This run uses the IHP SG13G2 PDK with a modified .lib file. The gates' delay, capacitance and power values were changed, so the results differ from those of the original IHP SG13G2. The other PDK files (.lef, .gds, wire RC) are unchanged.

--- src/rtl/dec_correction_pipe.sv ---
// dec_correction_pipe
// Two-stage valid/ready pipeline that applies the DEC locator flip vector to a
// received data word. Each word is classified as clean, corrected (1 or 2 bits)
// or uncorrectable. Saturating counters record corrected and uncorrectable
// deliveries. S1 captures the raw fields. S2 holds the classified result and
// drives the out_* ports directly, so the outputs stay stable while stalled.
module dec_correction_pipe #(
    parameter int DATA_W = 32,
    parameter int CNT_W  = 16
) (
    input  logic              clk,
    input  logic              rst,
    input  logic              in_valid,
    output logic              in_ready,
    input  logic [DATA_W-1:0] in_data,
    input  logic [DATA_W-1:0] in_flip,
    input  logic              in_ded_a,
    input  logic              in_ded_b,
    output logic              out_valid,
    input  logic              out_ready,
    output logic [DATA_W-1:0] out_data,
    output logic [1:0]        out_nerr,
    output logic              out_uncorr,
    input  logic              clr_cnt,
    output logic [CNT_W-1:0]  corr_cnt,
    output logic [CNT_W-1:0]  uncorr_cnt
);

    localparam int PC_W = $clog2(DATA_W + 1);

    // Stage S1 registers
    logic              s1_valid_q;
    logic [DATA_W-1:0] s1_data_q;
    logic [DATA_W-1:0] s1_flip_q;
    logic              s1_ded_q;

    // Stage S2 (output) registers
    logic              out_valid_q;
    logic [DATA_W-1:0] out_data_q;
    logic [1:0]        out_nerr_q;
    logic              out_uncorr_q;

    // Classification result computed from S1 contents
    logic [DATA_W-1:0] res_data_d;
    logic [1:0]        res_nerr_d;
    logic              res_uncorr_d;
    logic [PC_W-1:0]   flip_pc;

    // Statistics
    logic [CNT_W-1:0]  corr_cnt_q;
    logic [CNT_W-1:0]  corr_cnt_d;
    logic [CNT_W-1:0]  uncorr_cnt_q;
    logic [CNT_W-1:0]  uncorr_cnt_d;

    logic ready_s1;
    logic ready_s2;
    logic out_xfer;

    // Backpressure chain: a stage can load when it is empty or its consumer
    // drains it in the same cycle. in_ready is combinational through the chain.
    assign ready_s2 = !out_valid_q || out_ready;
    assign ready_s1 = !s1_valid_q || ready_s2;
    assign in_ready = ready_s1;
    assign out_xfer = out_valid_q && out_ready;

    // Stage S1: capture the raw word, flip vector and merged DED flag on input transfer
    always_ff @(posedge clk or posedge rst) begin
        if (rst) begin
            s1_valid_q <= 1'b0;
            s1_data_q  <= '0;
            s1_flip_q  <= '0;
            s1_ded_q   <= 1'b0;
        end else if (ready_s1) begin
            s1_valid_q <= in_valid;
            if (in_valid) begin
                s1_data_q <= in_data;
                s1_flip_q <= in_flip;
                s1_ded_q  <= in_ded_a | in_ded_b;
            end
        end
    end

    // Count the bits the locators want to flip
    always_comb begin
        flip_pc = '0;
        for (int i = 0; i < DATA_W; i++) begin
            flip_pc = flip_pc + PC_W'(s1_flip_q[i]);
        end
    end

    // Classify the S1 word. The raw data passes through whenever the word is
    // uncorrectable, so the flip vector is never applied to a bad word.
    always_comb begin
        res_data_d   = s1_data_q;
        res_nerr_d   = 2'd0;
        res_uncorr_d = 1'b0;
        if (s1_ded_q) begin
            res_uncorr_d = 1'b1;
        end else if (flip_pc == '0) begin
            res_uncorr_d = 1'b0;
        end else if (flip_pc <= PC_W'(2)) begin
            res_data_d = s1_data_q ^ s1_flip_q;
            res_nerr_d = flip_pc[1:0];
        end else begin
            res_uncorr_d = 1'b1;
        end
    end

    // Stage S2: register the classified result; hold it while downstream stalls
    always_ff @(posedge clk or posedge rst) begin
        if (rst) begin
            out_valid_q  <= 1'b0;
            out_data_q   <= '0;
            out_nerr_q   <= 2'd0;
            out_uncorr_q <= 1'b0;
        end else if (ready_s2) begin
            out_valid_q <= s1_valid_q;
            if (s1_valid_q) begin
                out_data_q   <= res_data_d;
                out_nerr_q   <= res_nerr_d;
                out_uncorr_q <= res_uncorr_d;
            end
        end
    end

    // Counter next state: clear has priority, increments saturate at all-ones
    always_comb begin
        corr_cnt_d   = corr_cnt_q;
        uncorr_cnt_d = uncorr_cnt_q;
        if (clr_cnt) begin
            corr_cnt_d   = '0;
            uncorr_cnt_d = '0;
        end else if (out_xfer) begin
            if ((out_nerr_q != 2'd0) && (corr_cnt_q != {CNT_W{1'b1}})) begin
                corr_cnt_d = corr_cnt_q + CNT_W'(1);
            end
            if (out_uncorr_q && (uncorr_cnt_q != {CNT_W{1'b1}})) begin
                uncorr_cnt_d = uncorr_cnt_q + CNT_W'(1);
            end
        end
    end

    // Counter registers
    always_ff @(posedge clk or posedge rst) begin
        if (rst) begin
            corr_cnt_q   <= '0;
            uncorr_cnt_q <= '0;
        end else begin
            corr_cnt_q   <= corr_cnt_d;
            uncorr_cnt_q <= uncorr_cnt_d;
        end
    end

    assign out_valid  = out_valid_q;
    assign out_data   = out_data_q;
    assign out_nerr   = out_nerr_q;
    assign out_uncorr = out_uncorr_q;
    assign corr_cnt   = corr_cnt_q;
    assign uncorr_cnt = uncorr_cnt_q;

endmodule

--- config.mk ---
export PLATFORM = ihp-sg13g2
export DESIGN_NAME = dec_correction_pipe
export DESIGN_NICKNAME = d
export VERILOG_FILES = /design/src/rtl/dec_correction_pipe.sv
export SDC_FILE = /design/constraint.sdc
export NUM_CORES = 1
export LEC_CHECK = 0
export BUFFER_PORTS_ARGS = -buffer_cell sg13g2_buf_2
export CAP_MARGIN = 20
export CORE_MARGIN = 20
export CORE_UTILIZATION = 52
export CTS_CLUSTER_DIAMETER = 60
export DETAILED_ROUTE_END_ITERATION = 16
export LIB_FILES = /design/modified/sg13g2_stdcell_typ_1p20V_25C.lib
export PLACE_DENSITY = 0.86
export SYNTH_ARGS = -nofsm -noshare
export SYNTH_HDL_FRONTEND = slang
export SYNTH_SLANG_ARGS = --single-unit
--- constraint.sdc ---
create_clock -name clk -period 8.6 [get_ports clk]
set_clock_uncertainty 0.2 [all_clocks]
set_input_delay 1.29 -clock clk [delete_from_list [all_inputs] [get_ports clk]]
set_output_delay 1.29 -clock clk [all_outputs]
set_load 0.05 [all_outputs]
--- ihp-sg13g2_excerpts/config.mk ---
# Some lines of ihp-sg13g2/config.mk
# The design's config.mk overrides what is set with ?=.
export DONT_USE_CELLS += \
sg13g2_lgcp_1 \
sg13g2_sighold \
sg13g2_slgcp_1 \
sg13g2_dfrbp_2
export MIN_ROUTING_LAYER    ?= Metal2
export MAX_ROUTING_LAYER    ?= Metal5
--- ihp-sg13g2_excerpts/tech.lef ---
# Some lines of ihp-sg13g2/lef/sg13g2_tech.lef
LAYER Metal2
  TYPE ROUTING ;
  DIRECTION VERTICAL ;
  PITCH 0.48 ;
  WIDTH 0.20 ;
END Metal2
LAYER Metal3
  TYPE ROUTING ;
  DIRECTION HORIZONTAL ;
  PITCH 0.42 ;
  WIDTH 0.20 ;
END Metal3
LAYER Metal4
  TYPE ROUTING ;
  DIRECTION VERTICAL ;
  PITCH 0.48 ;
  WIDTH 0.20 ;
END Metal4
LAYER Metal5
  TYPE ROUTING ;
  DIRECTION HORIZONTAL ;
  PITCH 0.42 ;
  WIDTH 0.20 ;
END Metal5
# Some lines of ihp-sg13g2/lef/sg13g2_stdcell.lef
SITE CoreSite
  CLASS CORE ;
  SIZE 0.48 BY 3.78 ;
END CoreSite
--- ihp-sg13g2_excerpts/setRC.tcl ---
# Some lines of ihp-sg13g2/setRC.tcl
# kohm/um and pF/um, for estimates until the routed wires are extracted.
set_layer_rc -layer Metal2 -resistance 2.53519E-03 -capacitance 1.69121E-04
set_layer_rc -layer Metal3 -resistance 1.54329E-03 -capacitance 1.82832E-04
set_layer_rc -layer Metal4 -resistance 6.31424E-04 -capacitance 1.66454E-04
set_layer_rc -layer Metal5 -resistance 6.84051E-04 -capacitance 8.57431E-05
set_wire_rc -signal -resistance 2.07259E-03 -capacitance 1.73072E-04
set_wire_rc -clock -resistance 2.48603E-03 -capacitance 1.44812E-04
--- ihp-sg13g2_excerpts/modified/cells.lib ---
/* modified .lib: these are not the original PDK's values */
/* An excerpt, not the whole library; the values are the modified ones that the flow read. It holds,
   for a selection of cell families, the type with the most total area after synthesis of the first
   run. It also covers part of the worst setup path after layout of the first run. Delay tables are
   given for some arcs of that path, cut to the rows and columns near its slews and loads. Of an
   arc's conditions, only those that set its delay on the path are kept. The other tables are
   samples, cut to their first index points. Other cells, attributes and tables are omitted. */
/* /design/modified/sg13g2_stdcell_typ_1p20V_25C.lib (modified) */
library (sg13g2_stdcell_typ_1p20V_25C) {
  delay_model : table_lookup;
  capacitive_load_unit (1,pf);
  leakage_power_unit : "1pW";
  time_unit : "1ns";
  voltage_unit : "1V";
  nom_voltage : 1.2;
  power_lut_template (POWER_7x7ds1) {
    variable_1 : input_transition_time;
    variable_2 : total_output_net_capacitance;
  }
  lu_table_template (TIMING_DELAY_7x7ds1) {
    variable_1 : input_net_transition;
    variable_2 : total_output_net_capacitance;
  }
  power_lut_template (passive_POWER_7x1ds1) {
    variable_1 : input_transition_time;
  }
  cell (sg13g2_a221oi_1) {
    area : 14.5152;
    cell_leakage_power : 241.52;
    pin (Y) {
      direction : "output";
      function : "!((A1*A2)+(B1*B2)+C1)";
      timing () {
        related_pin : "B2";
        timing_sense : negative_unate;
        timing_type : combinational;
        when : "(A1 * !A2 * B1 * !C1)";
        cell_rise (TIMING_DELAY_7x7ds1) {
          index_1 ("0.3294, 0.6408");
          index_2 ("0.001, 0.0234, 0.039");
          values ( \
            "0.374416, 0.819498, 1.09585", \
            "0.462457, 0.997017, 1.29623" \
          );
        }
      }
    }
    pin (A1) {
      direction : "input";
      capacitance : 0.00308521;
    }
    pin (A2) {
      direction : "input";
      capacitance : 0.00312257;
    }
    pin (B1) {
      direction : "input";
      capacitance : 0.00304151;
    }
    pin (B2) {
      direction : "input";
      capacitance : 0.00314141;
    }
    pin (C1) {
      direction : "input";
      capacitance : 0.00297014;
    }
  }
  cell (sg13g2_and2_1) {
    area : 9.072;
    cell_leakage_power : 166.508;
    pin (X) {
      direction : "output";
      function : "(A*B)";
      timing () {
        related_pin : "A";
        timing_sense : positive_unate;
        timing_type : combinational;
        cell_rise (TIMING_DELAY_7x7ds1) {
          index_1 ("0.0186, 0.0966");
          index_2 ("0.001, 0.0234");
          values ( \
            "0.0861867, 0.175607", \
            "0.128033, 0.218719" \
          );
        }
      }
    }
    pin (A) {
      direction : "input";
      capacitance : 0.00315277;
    }
    pin (B) {
      direction : "input";
      capacitance : 0.00314479;
    }
  }
  cell (sg13g2_buf_1) {
    area : 7.2576;
    cell_leakage_power : 216.221;
    pin (X) {
      direction : "output";
      function : "A";
      timing () {
        related_pin : "A";
        timing_sense : positive_unate;
        timing_type : combinational;
        cell_fall (TIMING_DELAY_7x7ds1) {
          index_1 ("0.174, 0.3294");
          index_2 ("0.001, 0.0234, 0.039, 0.0648");
          values ( \
            "0.218221, 0.33837, 0.410941, 0.530158", \
            "0.274741, 0.402799, 0.475173, 0.594523" \
          );
        }
      }
    }
    pin (A) {
      direction : "input";
      capacitance : 0.002535;
    }
  }
  cell (sg13g2_dfrbpq_1) {
    area : 48.9888;
    cell_leakage_power : 796.405;
    pin (Q) {
      direction : "output";
      function : "IQ";
      timing () {
        related_pin : "CLK";
        timing_sense : non_unate;
        timing_type : rising_edge;
        cell_rise (TIMING_DELAY_7x7ds1) {
          index_1 ("0.0186, 0.0966, 0.174");
          index_2 ("0.039, 0.0648, 0.108");
          values ( \
            "0.542988, 0.690321, 0.935382", \
            "0.621425, 0.768024, 1.01325", \
            "0.673776, 0.820353, 1.0655" \
          );
        }
      }
    }
    pin (CLK) {
      direction : "input";
      capacitance : 0.00368367;
      internal_power () {
        rise_power (passive_POWER_7x1ds1) {
          index_1 ("0.0186, 0.0966");
          values ( \
            "0.0169016, 0.0163106" \
          );
        }
      }
    }
    pin (D) {
      direction : "input";
      capacitance : 0.00188809;
    }
    pin (RESET_B) {
      direction : "input";
      capacitance : 0.00676526;
    }
    ff (IQ,IQN) {
      clear : "RESET_B'";
      clocked_on : "CLK";
      next_state : "D";
    }
  }
  cell (sg13g2_inv_1) {
    area : 5.4432;
    cell_leakage_power : 120.336;
    pin (Y) {
      direction : "output";
      function : "!(A)";
      timing () {
        related_pin : "A";
        timing_sense : negative_unate;
        timing_type : combinational;
        cell_rise (TIMING_DELAY_7x7ds1) {
          index_1 ("0.0186, 0.0966");
          index_2 ("0.001, 0.0234");
          values ( \
            "0.0361939, 0.149419", \
            "0.0701068, 0.224187" \
          );
        }
      }
    }
    pin (A) {
      direction : "input";
      capacitance : 0.00283878;
    }
  }
  cell (sg13g2_mux2_1) {
    area : 18.144;
    cell_leakage_power : 243.876;
    pin (X) {
      direction : "output";
      function : "(!S*A0)+(S*A1)";
      timing () {
        related_pin : "A0";
        timing_sense : positive_unate;
        timing_type : combinational;
        cell_rise (TIMING_DELAY_7x7ds1) {
          index_1 ("0.0186, 0.0966");
          index_2 ("0.001, 0.0234");
          values ( \
            "0.0832059, 0.157582", \
            "0.120608, 0.195335" \
          );
        }
      }
      internal_power () {
        related_pin : "S";
        rise_power (POWER_7x7ds1) {
          index_1 ("0.0186, 0.0966");
          index_2 ("0.001, 0.0234");
          values ( \
            "0.0115275, 0.0120109", \
            "0.0114115, 0.0118703" \
          );
        }
      }
    }
    pin (A0) {
      direction : "input";
      capacitance : 0.00300299;
    }
    pin (A1) {
      direction : "input";
      capacitance : 0.00311538;
    }
    pin (S) {
      direction : "input";
      capacitance : 0.00545433;
    }
  }
  cell (sg13g2_nand2_2) {
    area : 10.8864;
    pin (Y) {
      direction : "output";
      function : "!(A*B)";
      timing () {
        related_pin : "B";
        timing_sense : negative_unate;
        timing_type : combinational;
        cell_fall (TIMING_DELAY_7x7ds1) {
          index_1 ("0.174, 0.3294, 0.6408, 1.263");
          index_2 ("0.001, 0.0468, 0.078");
          values ( \
            "0.106089, 0.302555, 0.407934", \
            "0.131157, 0.380251, 0.498281", \
            "0.163723, 0.50172, 0.646632", \
            "0.211852, 0.682192, 0.870914" \
          );
        }
      }
    }
    pin (A) {
      direction : "input";
      capacitance : 0.00676586;
    }
    pin (B) {
      direction : "input";
      capacitance : 0.00691289;
    }
  }
  cell (sg13g2_nand3_1) {
    area : 9.072;
    cell_leakage_power : 98.5188;
    pin (Y) {
      direction : "output";
      function : "!(A*B*C)";
    }
    pin (A) {
      direction : "input";
      capacitance : 0.00348452;
    }
    pin (B) {
      direction : "input";
      capacitance : 0.00364148;
    }
    pin (C) {
      direction : "input";
      capacitance : 0.0036048;
    }
  }
  cell (sg13g2_nor2_1) {
    area : 7.2576;
    cell_leakage_power : 121.068;
    pin (Y) {
      direction : "output";
      function : "!(A+B)";
      timing () {
        related_pin : "A";
        timing_sense : negative_unate;
        timing_type : combinational;
        cell_rise (TIMING_DELAY_7x7ds1) {
          index_1 ("0.0186, 0.0966");
          index_2 ("0.001, 0.0234");
          values ( \
            "0.0549517, 0.226521", \
            "0.0859499, 0.267292" \
          );
        }
      }
    }
    pin (A) {
      direction : "input";
      capacitance : 0.00453061;
    }
    pin (B) {
      direction : "input";
      capacitance : 0.0043494;
    }
  }
  cell (sg13g2_o21ai_1) {
    area : 9.072;
    cell_leakage_power : 210.222;
    pin (Y) {
      direction : "output";
      function : "!((A1+A2)*B1)";
      timing () {
        related_pin : "A1";
        timing_sense : negative_unate;
        timing_type : combinational;
        cell_rise (TIMING_DELAY_7x7ds1) {
          index_1 ("0.0186, 0.0966, 0.174");
          index_2 ("0.001, 0.0234");
          values ( \
            "0.128336, 0.429364", \
            "0.183069, 0.491581", \
            "0.218657, 0.544829" \
          );
        }
      }
    }
    pin (A1) {
      direction : "input";
      capacitance : 0.00367499;
    }
    pin (A2) {
      direction : "input";
      capacitance : 0.00364125;
    }
    pin (B1) {
      direction : "input";
      capacitance : 0.0034985;
    }
  }
  cell (sg13g2_or4_1) {
    area : 14.5152;
    cell_leakage_power : 186.163;
    pin (X) {
      direction : "output";
      function : "(A+B+C+D)";
      timing () {
        related_pin : "A";
        timing_sense : positive_unate;
        timing_type : combinational;
        cell_rise (TIMING_DELAY_7x7ds1) {
          index_1 ("0.0186, 0.0966");
          index_2 ("0.001, 0.0234, 0.039");
          values ( \
            "0.10808, 0.219506, 0.290202", \
            "0.177008, 0.288189, 0.358909" \
          );
        }
      }
    }
    pin (A) {
      direction : "input";
      capacitance : 0.00292427;
    }
    pin (B) {
      direction : "input";
      capacitance : 0.00282178;
    }
    pin (C) {
      direction : "input";
      capacitance : 0.00278476;
    }
    pin (D) {
      direction : "input";
      capacitance : 0.00269199;
    }
  }
  cell (sg13g2_xnor2_1) {
    area : 14.5152;
    cell_leakage_power : 206.453;
    pin (Y) {
      direction : "output";
      function : "!(A^B)";
      timing () {
        related_pin : "A";
        timing_sense : positive_unate;
        timing_type : combinational;
        when : "B";
        cell_rise (TIMING_DELAY_7x7ds1) {
          index_1 ("0.174, 0.3294, 0.6408");
          index_2 ("0.001, 0.0234, 0.039");
          values ( \
            "0.215181, 0.335708, 0.410769", \
            "0.267871, 0.392206, 0.467305", \
            "0.340677, 0.477161, 0.551917" \
          );
        }
      }
      timing () {
        related_pin : "A";
        timing_sense : non_unate;
        timing_type : combinational;
        cell_rise (TIMING_DELAY_7x7ds1) {
          index_1 ("0.174, 0.3294, 0.6408");
          index_2 ("0.001, 0.0234, 0.039");
          values ( \
            "0.170361, 0.423751, 0.580402", \
            "0.209634, 0.508281, 0.674993", \
            "0.259159, 0.644128, 0.836847" \
          );
        }
      }
      timing () {
        related_pin : "B";
        timing_sense : non_unate;
        timing_type : combinational;
        cell_rise (TIMING_DELAY_7x7ds1) {
          index_1 ("0.174, 0.3294, 0.6408");
          index_2 ("0.001, 0.0234, 0.039");
          values ( \
            "0.160282, 0.430855, 0.58786", \
            "0.201598, 0.534057, 0.705554", \
            "0.257713, 0.692243, 0.901801" \
          );
        }
      }
      internal_power () {
        related_pin : "B";
        rise_power (POWER_7x7ds1) {
          index_1 ("0.0186, 0.0966, 0.174");
          index_2 ("0.001, 0.0234");
          values ( \
            "0.00962514, 0.00958514", \
            "0.00921714, 0.0094079", \
            "0.00922389, 0.00942476" \
          );
        }
      }
    }
    pin (A) {
      direction : "input";
      capacitance : 0.00618397;
    }
    pin (B) {
      direction : "input";
      capacitance : 0.00559714;
    }
  }
}
Results with the modified .lib:
* Word-level counts from Yosys, hierarchy flattened *
Cells that the tools add are included.

word-level totals
  register bits after elaboration = 134
  bits of input ports = 71
  output and inout bits = 69
  word-level logic and storage cells = 79

operators by class
  add/sub/neg operators = 33
  $lt $le $gt $ge = 1
  equal/unequal tests = 2
  multiplexer cells = 15
  bitwise operators = 2
  reductions and logical operators = 16

operators by type and width
  operator                                                               count
  6-bit by 1-bit adder with 6-bit output                                 26
  16-bit two-way mux                                                     6
  32-bit two-way mux                                                     3
  16-bit by 1-bit adder with 16-bit output, second input constant        2
  16-bit != test, second input constant                                  2
  32-bit bitwise XOR                                                     1
  2-bit AND reduction                                                    4
  2-bit nonzero test                                                     4
  5-bit by 1-bit adder with 6-bit output                                 1
  6-bit by 2-bit <= comparator with 1-bit output, second input constant  1
  6-bit logical NOT                                                      1
  2-bit two-way mux                                                      3
  4-bit by 1-bit adder with 5-bit output                                 1
  3-bit by 1-bit adder with 4-bit output                                 1
  2-bit by 1-bit adder with 3-bit output                                 1
  1-bit logical AND                                                      3
  1-bit two-way mux                                                      3
  1-bit by 1-bit adder with 2-bit output                                 1
  1-bit logical NOT                                                      2
  1-bit logical OR                                                       2
  1-bit OR                                                               1

* Logic depth before layout (Yosys ltp) *
Gate-level depths: netlist of the first run.

  word-level depth = 35
  depth in mapped cells = 16

* Worst setup path before layout of the first run *
OpenSTA, ideal clock, no wires.

  kind = register -> register
  from = register s1_flip_q[25]
  to = register out_data_q[11] (netlist: out_data[11])
  library setup time = 0.294 ns
  arrival time = 5.398 ns
  slack = 2.708 ns
  cell stages (with the launch flop) = 16
  path buffers = 3
  period minus slack after synthesis = 5.892 ns
  path through = dfrbpq_1 -> buf_16 -> xnor2_1 -> xnor2_1 -> xnor2_1 -> xnor2_1 -> xnor2_1 -> xnor2_1 -> a221oi_1 -> nand3_1 -> a221oi_1 -> nand2_2 -> buf_8 -> buf_16 -> a221oi_1 -> nand3_1

on the way
  word-level cells in the longest chain between the ends = 11
  elaborated cells between the ends (all ways) = 12

ends and longest elaborated chain
  item                                                    RTL line  text
  start, declared                                         34        logic [DATA_W-1:0] s1_flip_q;
  start signal, assigned                                  77        s1_flip_q <= in_flip;
  6-bit by 1-bit adder with 6-bit output * (7 in series)  87        flip_pc = flip_pc + PC_W'(s1_flip_q[i]);
  6-bit by 2-bit <= comparator with 1-bit output          101       end else if (flip_pc <= PC_W'(2)) begin
  32-bit two-way mux                                      101
  32-bit two-way mux *                                    99        end else if (flip_pc == '0) begin
  32-bit two-way mux *                                    97        if (s1_ded_q) begin
  end signal, assigned                                    119       out_data_q <= res_data_d;
  end, declared                                           39        logic [DATA_W-1:0] out_data_q;

Every way passes the cells marked *; elsewhere a longest branch is shown, timed or not.
A chain may end at the register's enable or synchronous reset.

* Final worst setup path of the first run *
  from = register s1_flip_q[13]
  to = register out_data_q[11] (netlist: out_data[11])

on the way
  word-level cells in the longest chain between the ends = 23
  elaborated cells between the ends (all ways) = 24

ends and longest elaborated chain
  item                                                     RTL line
  6-bit by 1-bit adder with 6-bit output * (19 in series)  87
  6-bit by 2-bit <= comparator with 1-bit output           101
  32-bit two-way mux                                       101
  32-bit two-way mux *                                     99
  32-bit two-way mux *                                     97

Marks and branches as above.

* Use of the excerpt's cells after synthesis of the first run *
cells by type
  cell              count  area (µm²)
  dfrbpq_1          134    6564.5
  mux2_1            69     1251.9
  xnor2_1           44     638.7
  nand3_1           60     544.3
  a221oi_1          36     522.5
  or4_1             35     508.0
  and2_1            49     444.5
  buf_1             57     413.7
  nor2_1            55     399.2
  o21ai_1           24     217.7
  inv_1             28     152.4
  nand2_2           1      10.9
  other types (19)  286    3066.1
  total             878    14734.5

* Cell delays on the worst setup path of the routed design of the first run *
Extracted parasitics: loads include the wires, and delays are computed at the effective capacitance, not at the whole load.

launch
  kind = register -> register
  launch clock arrival = 0.9294 ns

arc by arc
  cell      timing arc  edge in and out  input wire delay (ns)  slew at the input (ns)  load capacitance (pF)  arc delay (ns)  arrival at the output (ns)
  dfrbpq_1  CLK to Q    rise to rise     0.0000                 0.0563                  0.0491                 0.6382          1.5676
  xnor2_1   A to Y      rise to rise     0.0004                 0.4167                  0.0066                 0.3204          1.8884
  xnor2_1   B to Y      rise to rise     0.0001                 0.2501                  0.0233                 0.4802          2.3687
  xnor2_1   A to Y      rise to rise     0.0002                 0.4353                  0.0318                 0.6484          3.0173
  xor2_1    A to X      rise to rise     0.0002                 0.5502                  0.0333                 0.7307          3.7483
  xnor2_1   A to Y      rise to rise     0.0005                 0.5976                  0.0154                 0.4926          4.2414
  xnor2_1   A to Y      rise to fall     0.0002                 0.3863                  0.0384                 0.6116          4.8531
  a221oi_1  B2 to Y     fall to rise     0.0002                 0.4669                  0.0063                 0.5280          5.3814
  nand3_1   A to Y      rise to fall     0.0001                 0.3857                  0.0066                 0.2510          5.6324
  a221oi_1  C1 to Y     fall to rise     0.0001                 0.1958                  0.0162                 0.4730          6.1055
  nand2_2   B to Y      rise to fall     0.0003                 0.5197                  0.0309                 0.3489          6.4547
  buf_1     A to X      fall to fall     0.0002                 0.2600                  0.0462                 0.4788          6.9338
  buf_1     A to X      fall to fall     0.0008                 0.3083                  0.0278                 0.4145          7.3491
  buf_1     A to X      fall to fall     0.0002                 0.1967                  0.0225                 0.3430          7.6922
  a221oi_1  A1 to Y     fall to rise     0.0002                 0.1658                  0.0082                 0.4301          8.1225
  nand3_1   C to Y      rise to fall     0.0001                 0.3554                  0.0026                 0.2071          8.3297

at the end point
  arrival time = 8.3298 ns
  required time = 9.0473 ns
  slack = 0.7176 ns

Results with the modified .lib:
==> metrics.md, run 1 <==
| Metric | Value |
|---|---|
| Crit path required time | `between 9 and 10 ns` |
| Die height | `208 um` |
| Max IR drop VDD | `just under 5000 uV` |
| Distinct cells, synth | `31` |
| Max Clk Rate | `~0.13 GHz` |
| Compound-Gate Fraction of Synth Area | `0.0756` |
| Commonest non-fill, non-tap cell in the layout | `buf_2` |
| IO Port Bufs | `between 100 and 150` |
| I/O pins | `140` |
| Die X | `roughly 210 um` |
| PostCTS Resize Cnt | `0` |
| Final #Nets | `between 1,000 and 1,500` |
| Initial Util | `0.540` |
| Routed via count | `roughly 7,000` |
| GRT Overall Usage | `0.0971` |
| Tapcells | `0` |
| Core Rows | `between 40 and 50` |
| Clock Path Buffers | `3` |
| Clock sinks | `134` |
| Root Buffer | `buf_8` |
| Worst hold path type | `reg2reg` |
| Setup Total Neg Slack | `0 ns` |
| Setup Slack @ Placement | `roughly 1.2 ns` |
| WP data arrival | `between 8 and 9 ns` |
| Final worst slack | `0.718 ns` |
| Main combinational cell family by area after synthesis | `simple AND/OR/NAND/NOR gates` |
| Largest net degree at the start of global routing | `17` |
| Final ANT Viol Nets | `0` |
| Power, Total | `3.99 mW` |
| Max-cap violations | `0` |
| Vias per inst | `about 6.4` |
| First-pass GRT wire length | `a little under 50,000 um` |
| Clock Latency Late Sink | `approximately 0.94 ns` |
| #FFs+latches synth | `134` |
| Initial antenna violation count | `0` |
| Slew Limit Fails | `0` |
| Pwr/cell area | `228 nW/um2` |
| Drt pass-1 iters | `6` |
| WL/cell | `between 20 and 30 um` |
| Mapped Cells | `roughly 880` |
| Status | `finished, violations left` |
| Seq/Total Area, Yosys | `0.446` |
| CP endpoint kind | `flip-flop` |
| CTS tree | `built` |
| Post-synthesis xor/xnor area fraction | `0.0699` |
| Final Cycle Share | `0.917` |
| # diodes | `0` |
| RSZ-0062 raised after global routing | `no` |
| WS Path Type | `reg2reg` |
| GRT overflow | `0` |
| Total Wirelength | `~31,000 um` |
| Hold buffer count at cts | `0` |
| DRC errors left | `0` |
| Worst-path clk slew | `approximately 0.060 ns` |
| Critical Path Source Type | `flip-flop` |
| Metal4 Wirelength | `roughly 1200 um` |
| Setup violations, final | `0` |
| Metal3 wire length | `roughly 14,000 um` |
| Share of layout cells above drive strength 1 | `0.179` |
| Relative slew slack | `0.741` |
| CTS buffer count | `just under 50` |
| Syn nets | `approximately 950` |
| Most frequent cells in the layout | `buf_2 (139), dfrbpq_1 (134), buf_1 (90)` |
| Post-Synthesis Mean Instance Area | `~17 um2` |
| Mux cell area share after synthesis | `0.0850` |
| CP max FO | `8` |
| Tmin final | `just under 8 ns` |
| Die area | `~43,000 um2` |
| Initial detailed-routing violation count | `a little under 500` |
| GP Congestion | `~0.53` |
| Mapped Area | `14,700 um2` |
| DRT Metal2 WL | `16,100 um` |
| Synth Warn # | `1` |
| Post-CTS Setup Bufs | `0` |
| Area Growth Syn to Fin | `18.6%` |
| Max-fanout violation count | `1` |
| DR top layer | `Metal4` |
| Leakage | `1040 nW` |
| HPWL Detailed | `approximately 24,000 um` |
| Vias in the first global route | `between 6,000 and 7,000` |
| Fin. Hold Viols | `0` |
| Core ar. | `around 27,000 um2` |
| H-tree depth | `5` |
| Failing checks | `fanout limit` |
| Fin util | `0.640` |
| Actual transition at the worst max-transition pin | `0.651 ns` |
| Post-synthesis simple-gate area fraction | `0.262` |
[worst paths after layout]
check	from	endpoint	slack, ns	depth (start not counted)
setup / recovery	s1_flip_q[13]	out_data[11]	0.72	15
hold reg to reg	s1_data_q[6]	s1_data_q[6]	0.43	1
min in group asynchronous	rst	uncorr_cnt[6]	0.97	2
hold / removal	s1_data_q[6]	s1_data_q[6]	0.43	1
setup reg to reg	s1_flip_q[13]	out_data[11]	0.72	15
max in group asynchronous	rst	s1_data_q[27]	5.13	5
[critical path: stages (launching register included)]
cell      delay [ns]
dfrbpq_1        0.64
xnor2_1         0.32
xnor2_1         0.48
xnor2_1         0.65
xor2_1          0.73
xnor2_1         0.49
xnor2_1         0.61
a221oi_1        0.53
nand3_1         0.25
a221oi_1        0.47
nand2_2         0.35
buf_1           0.48
buf_1           0.41
buf_1           0.34
a221oi_1        0.43
nand3_1         0.21
[layer usage]
layer	track usage	vias to the layer above
Metal4	0.00207	0
Metal1	-	3609
Metal5	0	-
Metal2	0.242	3151
Metal3	0.154	252
[cells in the mapped netlist]
cell type / number / share of area
or2_1: 5 / 0.0031
buf_1: 57 / 0.028
or3_1: 2 / 0.0017
buf_4: 3 / 0.0030
o21ai_1: 24 / 0.015
nor2b_1: 18 / 0.011
dfrbpq_1: 134 / 0.45
nand4_1: 9 / 0.0066
buf_8: 2 / 0.0032
a22oi_1: 7 / 0.0052
and4_1: 7 / 0.0069
a221oi_1: 36 / 0.035
nand2_2: 1 / 0.00074
buf_2: 4 / 0.0025
a21oi_1: 23 / 0.014
nand3_1: 60 / 0.037
and3_1: 27 / 0.023
nand3b_1: 2 / 0.0017
mux2_1: 69 / 0.085
nand2_1: 68 / 0.033
inv_1: 28 / 0.010
a21o_1: 7 / 0.0060
nand2b_1: 44 / 0.027
nor3_1: 17 / 0.010
buf_16: 5 / 0.015
or4_1: 35 / 0.034
nor4_1: 9 / 0.0066
nor2_1: 55 / 0.027
xor2_1: 27 / 0.027
and2_1: 49 / 0.030
xnor2_1: 44 / 0.043
[flip-flops by register name (all words and copies together) (netlist names)]
register    count
uncorr_cnt     16
out_uncorr      1
s1_ded_q        1
out_nerr        2
s1_data_q      32
corr_cnt       16
out_valid       1
s1_valid_q      1
s1_flip_q      32
out_data       32
[cell families after synthesis]
kind of cell	Yosys count
and+or+nand+nor	408
xor gates and xnor gates	71
muxes	69
DFF	134
AOI/OAI and AO/OA	97
buffers and inverters	99
[through the flow]
stage	instance area (um2)	instances	hold WS, ns
after floorplan	14700	878	0.377
after global placement	15900	1036	0.402
after detailed placement	15900	1036	0.404
after CTS	17500	1091	0.404
after global routing	17500	1091	0.379
final	17500	1091	0.434
[area by class of cell]
cell class / instances / area (um2)
Sequential cell: 134 / 6560
Clock buffer: 55 / 1590
Fill cell: 1326 / 9830
Inverter: 28 / 152
Multi-Input combinational cell: 645 / 7250
Timing Repair Buffer: 229 / 1910
[report_power, final]
part / total [mW] / internal, mW / switching (mW)
Sequential: 1.59 / 1.52 / 0.0755
Combinational: 1.35 / 0.530 / 0.820
Clock: 1.05 / 0.784 / 0.263
Total: 3.99 / 2.83 / 1.16
(Power assumes the default switching activity.)
==> inputs of run 2 (changes only) <==
Settings changed: ABC_AREA from default to 1, CAP_MARGIN 20 to default, CORE_ASPECT_RATIO from default to 0.6, CORE_UTILIZATION 52 to 51.
Results with the modified .lib:
==> run 2 against run 1 <==
- register-to-register slack improved by 1.1 ns
- cell area fell by 9.0%
- count of clock-buffer cells in the layout unchanged
- non-clock buffer count shrank 20
- the flow still finishes with violations (fanout limit)
- die area fell by 6.0%
- total power is 19% lower
- highest routed layer unchanged
- worst hold slack worse by 0.0095 ns
- synthesized cell count up 0.46%
- maximum frequency rose by 16%
- clock power about the same
- core utilization decreased by 0.61 points
==> metrics.md, run 2 <==
| Metric | Value |
|---|---|
| Status | `finished, violations left` |
| Failing checks | `fanout limit` |
| Yosys top cell by area | `dfrbpq_1` |
| Metal4 Wirelength | `713 um (-42%)` |
| First-pass GRT wire length | `43,600 um (-9.8%)` |
| Pwr/cell area | `202 nW/um2 (-11%)` |
| Die area | `40,800 um2 (-6.0%)` |
| Distinct cells, synth | `29 (-6.5%)` |
| I/O pins | `140 (unchanged)` |
| Max stage delay on crit path | `0.56 ns (-0.17 ns)` |
| Core ar. | `25,100 um2 (-8.1%)` |
| DRC errors left | `0 (unchanged)` |
| Reg2reg path depth | `28 (+13)` |
| Max-cap violations | `0 (unchanged)` |
| Max Clk Rate | `0.147 GHz (+16%)` |
| CTS tree | `built` |
| Filler cells | `1,283 (-3.2%)` |
| Synth Warn # | `1 (unchanged)` |
| Placed Instances | `1,049 (+1.3%)` |
| Share of layout cells above drive strength 1 | `0.199 (+0.0205)` |
| Final std cell area, no fill | `15,900 um2 (-9.0%)` |
| Core Rows | `32 (-26%)` |
| Mapped Area | `13,200 um2 (-10%)` |
| IO Port Bufs | `139 (unchanged)` |
| R2r startpoint | `s1_flip_q[0]` |
| DRT Metal2 WL | `13,600 um (-16%)` |
| H-tree depth | `5 (unchanged)` |
| Clock Latency Late Sink | `0.93 ns (about the same)` |
| Top-area cell type share of the netlist area | `0.497 (+0.0517)` |
| Relative slew slack | `0.752 (+0.0113)` |
| Tmin final | `6.82 ns (-1.06 ns)` |
| Metal3 wire length | `13,800 um (-1.2%)` |
| Critical Path Source Type | `flip-flop` |
| Max-fanout violation count | `1 (unchanged)` |
| Drt pass-1 iters | `4 (-2)` |
| Main flop type after synthesis | `dfrbpq_1` |
| Setup Total Neg Slack | `0 ns (unchanged)` |
| Top cell by count, worst path | `nand2_1` |
| Final #Nets | `1,171 (+1.1%)` |
| Area contributors post-synth | `dfrbpq_1 (50%), nand2_1 (9.5%), nand3_1 (7.9%), nor2_1 (5.2%), a21oi_1 (4.0%)` |
| Final Cycle Share | `0.793 (-0.124)` |
| Clock Path Buffers | `3 (unchanged)` |
| Root Buffer | `buf_8` |
| HPWL Detailed | `22,000 um (-9.0%)` |
| Die height | `165 um (-21%)` |
| Net Sw Power | `0.783 mW (-32%)` |
| Seq/Total Area, Yosys | `0.497 (+0.0517)` |
| Initial antenna violation count | `0 (unchanged)` |
| Setup violations, final | `0 (unchanged)` |
| Crit path required time | `9.07 ns (+0.02 ns)` |
| Post-Synthesis Mean Instance Area | `15.0 um2 (-11%)` |
| Sequential power share | `0.460 (+0.061)` |
| Clock sinks | `134 (unchanged)` |
| Power Internal | `2.43 mW (-14%)` |
| Hold buffer count at cts | `0 (unchanged)` |
| WL/cell | `25.4 um (-11%)` |
| Fin. Hold Viols | `0 (unchanged)` |
| WP data arrival | `7.28 ns (-1.05 ns)` |
| Syn nets | `953 (+0.42%)` |
| CTS buffer count | `49 (unchanged)` |
| Vias per inst | `5.88 (-8.6%)` |
| Commonest cells post-synth | `nand2_1 (172), dfrbpq_1 (134), nand3_1 (115)` |
| Max IR drop VDD | `4010 uV (-17%)` |
| Slew Limit Fails | `0 (unchanged)` |
| Mapped Cells | `882 (+0.46%)` |
| Die X | `248 um (+19%)` |
| #FFs+latches synth | `134 (unchanged)` |
| Initial detailed-routing violation count | `359 (-26%)` |
| RSZ-0062 raised after global routing | `no` |
| Actual transition at the worst max-transition pin | `0.622 ns (-0.0284 ns)` |
| PostCTS Resize Cnt | `0 (unchanged)` |
| WS Path Type | `reg2reg` |
| Largest net degree at the start of global routing | `17 (unchanged)` |
| Tapcells | `0 (unchanged)` |
| Combinational fraction of design power | `0.213 (-0.126)` |
| Cell Count, Final, Fillers Out | `1,104 (+1.2%)` |
| Switching Fraction | `0.243 (-0.0473)` |
| Fin util | `0.634 (-0.00611)` |
| Commonest non-fill, non-tap cell in the layout | `nand2_1` |
| Final ANT Viol Nets | `0 (unchanged)` |
| Most numerous cell in the Yosys netlist | `nand2_1` |
| Area Growth Syn to Fin | `20.4%` |
| Vias in the first global route | `6,655 (-4.8%)` |
| Clock power share | `0.327 (+0.064)` |
| Worst hold path type | `reg2reg` |
| Dpl cell area | `14,300 um2 (-9.9%)` |
| Leakage | `964 nW (-7.4%)` |
| Crit. Startpoint | `s1_flip_q[0]` |
| Routed via count | `6,487 (-7.5%)` |
| Hold Startpoint | `s1_data_q[7]` |
| Power, Total | `3.22 mW (-19%)` |
| CP max FO | `8 (unchanged)` |
| # diodes | `0 (unchanged)` |
| Hold path depth | `1 (unchanged)` |
| CP endpoint kind | `flip-flop` |
| Post-CTS Setup Bufs | `0 (unchanged)` |
| Slowest cell on crit path | `buf_1` |
| GP Congestion | `0.532 (+0.74%)` |
| Initial Util | `0.526 (-0.0133)` |
| Total Wirelength | `28,100 um (-10%)` |
| GRT Overall Usage | `0.0921 (-0.00500)` |
| Most frequent cells in the layout | `nand2_1 (172), buf_2 (139), dfrbpq_1 (134)` |
| Worst-path clk slew | `0.06 ns (about the same)` |
| GRT overflow | `0 (unchanged)` |
run 2: area by class of cell:
class                      count  area [um2]  area share
clock buffer                  55        1590       0.100
timing repair buffer         209        1770       0.111
multi-input combinational    605        5410       0.340
sequential                   134        6560       0.413
inverter                     101         561      0.0353
run 2: per-layer routing:
| layer | GRT usage | part of all wire | vias to the layer above |
|---|---|---|---|
| Metal4 | 0 | 0.025 | 0 |
| Metal1 | - | - | 3433 |
| Metal5 | 0 | 0 | - |
| Metal3 | 0.162 | 0.49 | 137 |
| Metal2 | 0.212 | 0.48 | 2917 |
run 2: power by group through the flow:
stage	clock network [mW]	logic, mW	registers (mW)
floorplan	0	0.635	1.59
global placement	0	0.642	1.50
detailed placement	0	0.674	1.50
CTS	1.06	0.680	1.48
global route	1.09	0.742	1.49
finish	1.05	0.686	1.48
run 2: logic make-up after synthesis:
kind of cell           Yosys count  synth area share
AO/OA/AOI/OAI                   64            0.0452
XOR/XNOR                        13            0.0143
buffers and inverters          143            0.0929
flip-flops                     134             0.497
multiplexers                    20            0.0275
AND/OR/NAND/NOR                508             0.323
run 2: worst paths after layout:
path                                     end  slack, ns
worst max-delay path             out_data[1]       1.78
worst min-delay path            s1_data_q[7]       0.42
worst max register to register   out_data[1]       1.78
worst min register to register  s1_data_q[7]       0.42
max in group asynchronous       s1_data_q[1]       4.84
min in group asynchronous        out_data[9]       0.91
run 2: stage by stage:
step           worst slack, ns  hold slack, ns
2_1_floorplan            0.483           0.357
3_3_place_gp              2.37           0.383
3_5_place_dp              1.97           0.389
4_1_cts                   1.90           0.417
5_1_grt                   1.16           0.403
6_report                  1.78           0.425
run 2: critical path, delay by kind of cell, from the launching register on:
kind	cells	cell delay (ns)
flip-flops	1	0.51
AND/OR/NAND/NOR	24	4.22
buffers and inverters	4	1.62
==> inputs of run 3 (changes only) <==
Settings changed: CORE_UTILIZATION 51 to 57, PLACE_DENSITY 0.86 to 0.91.
Clock period 8.6 ns to 7 ns, I/O delays scaled along.
Results with the modified .lib:
==> run 3 against run 2 <==
- the flow still finishes with violations (fanout limit)
- combinational power is 24% higher
- maximum frequency increased by 7.4%
- via count rose by 2.0%
- clock power is 23% higher
- critical path depth shrank 1
- register-to-register slack got worse by 1.1 ns
- worst hold slack worse by 0.20 ns
- global-route usage rose by 1.1 points
- critical path type unchanged
- highest routed layer unchanged
==> metrics.md, run 3 (synthesis results as in run 2) <==
| Metric | Value |
|---|---|
| Status | `finished, violations left` |
| Failing checks | `fanout limit` |
| H-tree depth | `5 (unchanged)` |
| Power, Total | `3.96 mW (+23%)` |
| Actual transition at the worst max-transition pin | `0.659 ns (+0.0372 ns)` |
| Pwr/cell area | `248 nW/um2 (+22%)` |
| Max IR drop VDD | `7520 uV (+88%)` |
| Relative slew slack | `0.737 (-0.0148)` |
| Tmin final | `6.35 ns (-0.471 ns)` |
| Slew Limit Fails | `0 (unchanged)` |
| Dpl cell area | `14,400 um2 (+0.58%)` |
| Final std cell area, no fill | `16,000 um2 (+0.52%)` |
| GP Congestion | `0.528 (-0.64%)` |
| WS Path Type | `reg2reg` |
| Hold Startpoint | `in_flip[19]` |
| Die area | `37,300 um2 (-8.4%)` |
| RSZ-0062 raised after global routing | `no` |
| Worst hold path type | `in2reg` |
| HPWL Detailed | `22,400 um (+1.7%)` |
| Clock sinks | `134 (unchanged)` |
| Root Buffer | `buf_8` |
| Final ANT Viol Nets | `0 (unchanged)` |
| Sequential power share | `0.460 (about the same)` |
| Worst r2r dst | `out_data[2]` |
| Vias in the first global route | `6,725 (+1.1%)` |
| R2r startpoint | `s1_flip_q[1]` |
| CTS buffer count | `49 (unchanged)` |
| Total Wirelength | `28,600 um (+2.0%)` |
| Largest net degree at the start of global routing | `17 (unchanged)` |
| Crit. Startpoint | `s1_flip_q[1]` |
| DRC errors left | `0 (unchanged)` |
| Min-Delay Endpoint | `s1_flip_q[19]` |
| Most frequent cells in the layout | `nand2_1 (172), buf_2 (140), dfrbpq_1 (134)` |
| Die X | `236 um (-4.5%)` |
| CTS tree | `built` |
| Switching Fraction | `0.241 (-0.00209)` |
| WP data arrival | `6.81 ns (-0.47 ns)` |
| Max stage delay on crit path | `0.52 ns (-0.04 ns)` |
| Post-CTS Setup Bufs | `0 (unchanged)` |
| I/O pins | `140 (unchanged)` |
| Final #Nets | `1,182 (+0.94%)` |
| Hold path depth | `2 (+1)` |
| Fin util | `0.720 (+0.0858)` |
| Commonest non-fill, non-tap cell in the layout | `nand2_1` |
| Hold buffer count at cts | `0 (unchanged)` |
| Net Sw Power | `0.955 mW (+22%)` |
| Die height | `158 um (-4.1%)` |
| Setup violations, final | `0 (unchanged)` |
| Core Rows | `30 (-6.3%)` |
| Reg2reg path depth | `27 (-3.6%)` |
| Max-cap violations | `0 (unchanged)` |
| Clock Path Buffers | `3 (unchanged)` |
| Crit path required time | `7.46 ns (-1.61 ns)` |
| Share of layout cells above drive strength 1 | `0.199 (about the same)` |
| Setup Total Neg Slack | `0 ns (unchanged)` |
| CP max FO | `8 (unchanged)` |
| First-pass GRT wire length | `44,500 um (+2.1%)` |
| CP endpoint kind | `flip-flop` |
| Routed via count | `6,619 (+2.0%)` |
| Clock power share | `0.325 (-0.002)` |
| # diodes | `0 (unchanged)` |
| Max-fanout violation count | `1 (unchanged)` |
| GRT Overall Usage | `0.103 (+0.0108)` |
| Reg2Reg Setup Slack | `0.65 ns (-1.13 ns)` |
| Vias per inst | `5.94 (+1.0%)` |
| WL/cell | `25.7 um (+1.0%)` |
| Core ar. | `22,200 um2 (-11%)` |
| Fin. Hold Viols | `0 (unchanged)` |
| Combinational fraction of design power | `0.215 (+0.002)` |
| PostCTS Resize Cnt | `0 (unchanged)` |
| IO Port Bufs | `139 (unchanged)` |
| Area Growth Syn to Fin | `21.0%` |
| Final Cycle Share | `0.907 (+0.114)` |
| GRT overflow | `0 (unchanged)` |
| Critical Path Source Type | `flip-flop` |
| Drt pass-1 iters | `4 (unchanged)` |
| Slowest cell on crit path | `buf_1` |
| Tapcells | `0 (unchanged)` |
| Clock Latency Late Sink | `0.92 ns (about the same)` |
| Initial Util | `0.594 (+0.0681)` |
| Max Clk Rate | `0.158 GHz (+7.4%)` |
| Initial antenna violation count | `0 (unchanged)` |
| Worst-path clk slew | `0.06 ns (about the same)` |
| Initial detailed-routing violation count | `338 (-5.8%)` |
| Power Internal | `3.01 mW (+23%)` |
| Leakage | `737 nW (-24%)` |
==> run 3: layer usage <==
layer / GRT usage / vias up / wire [um]
Metal1: - / 3460 / -
Metal2: 0.244 / 3003 / 14300
Metal3: 0.174 / 156 / 13400
Metal4: 0.00169 / 0 / 923
Metal5: 0 / - / 0
==> run 3: how the worst max path moves through the flow <==
| stage | endpoint | slack [ns] | depth (start not counted) |
|---|---|---|---|
| final | out_data[2] | 0.65 | 27 |
| after global routing | out_data[25] | 0.1 | 26 |
| after CTS | out_data[2] | 0.75 | 25 |
| after detailed placement | out_data[0] | 0.82 | 25 |
| after global placement | out_data[0] | 1.16 | 27 |
| after floorplan | corr_cnt[0] | 2.17 | 1 |
==> run 3: power by group through the flow <==
stage | combinational (mW) | clock (mW) | sequential [mW]
3_3_place_gp | 0.805 | 0 | 1.84
4_1_cts | 0.846 | 1.29 | 1.82
5_1_grt | 0.928 | 1.33 | 1.83
6_report | 0.853 | 1.29 | 1.82
3_5_place_dp | 0.840 | 0 | 1.85
2_1_floorplan | 0.780 | 0 | 1.93
==> run 3: area by class of cell <==
class                   instances  area [um2]
repair buffers                220        1850
fillers                      1012        6230
clock buffers                  55        1590
multi-input cells             605        5410
flip-flops and latches        134        6560
inverters                     101         562
==> run 3: per-stage QoR <==
| step | hold slack [ns] | setup WS, ns | cells |
|---|---|---|---|
| 2_1_floorplan | 0.357 | 2.17 | 882 |
| 3_3_place_gp | 0.381 | 1.16 | 1060 |
| 3_5_place_dp | 0.386 | 0.821 | 1060 |
| 4_1_cts | 0.185 | 0.749 | 1115 |
| 5_1_grt | 0.171 | 0.0992 | 1115 |
| 6_report | 0.220 | 0.653 | 1115 |
==> run 3: critical path, delay by kind of cell (launching register included) <==
family,cells,cell delay (ns)
simple gates,21,3.57
buf+inv,5,1.42
flops,1,0.51
compound gates,1,0.36
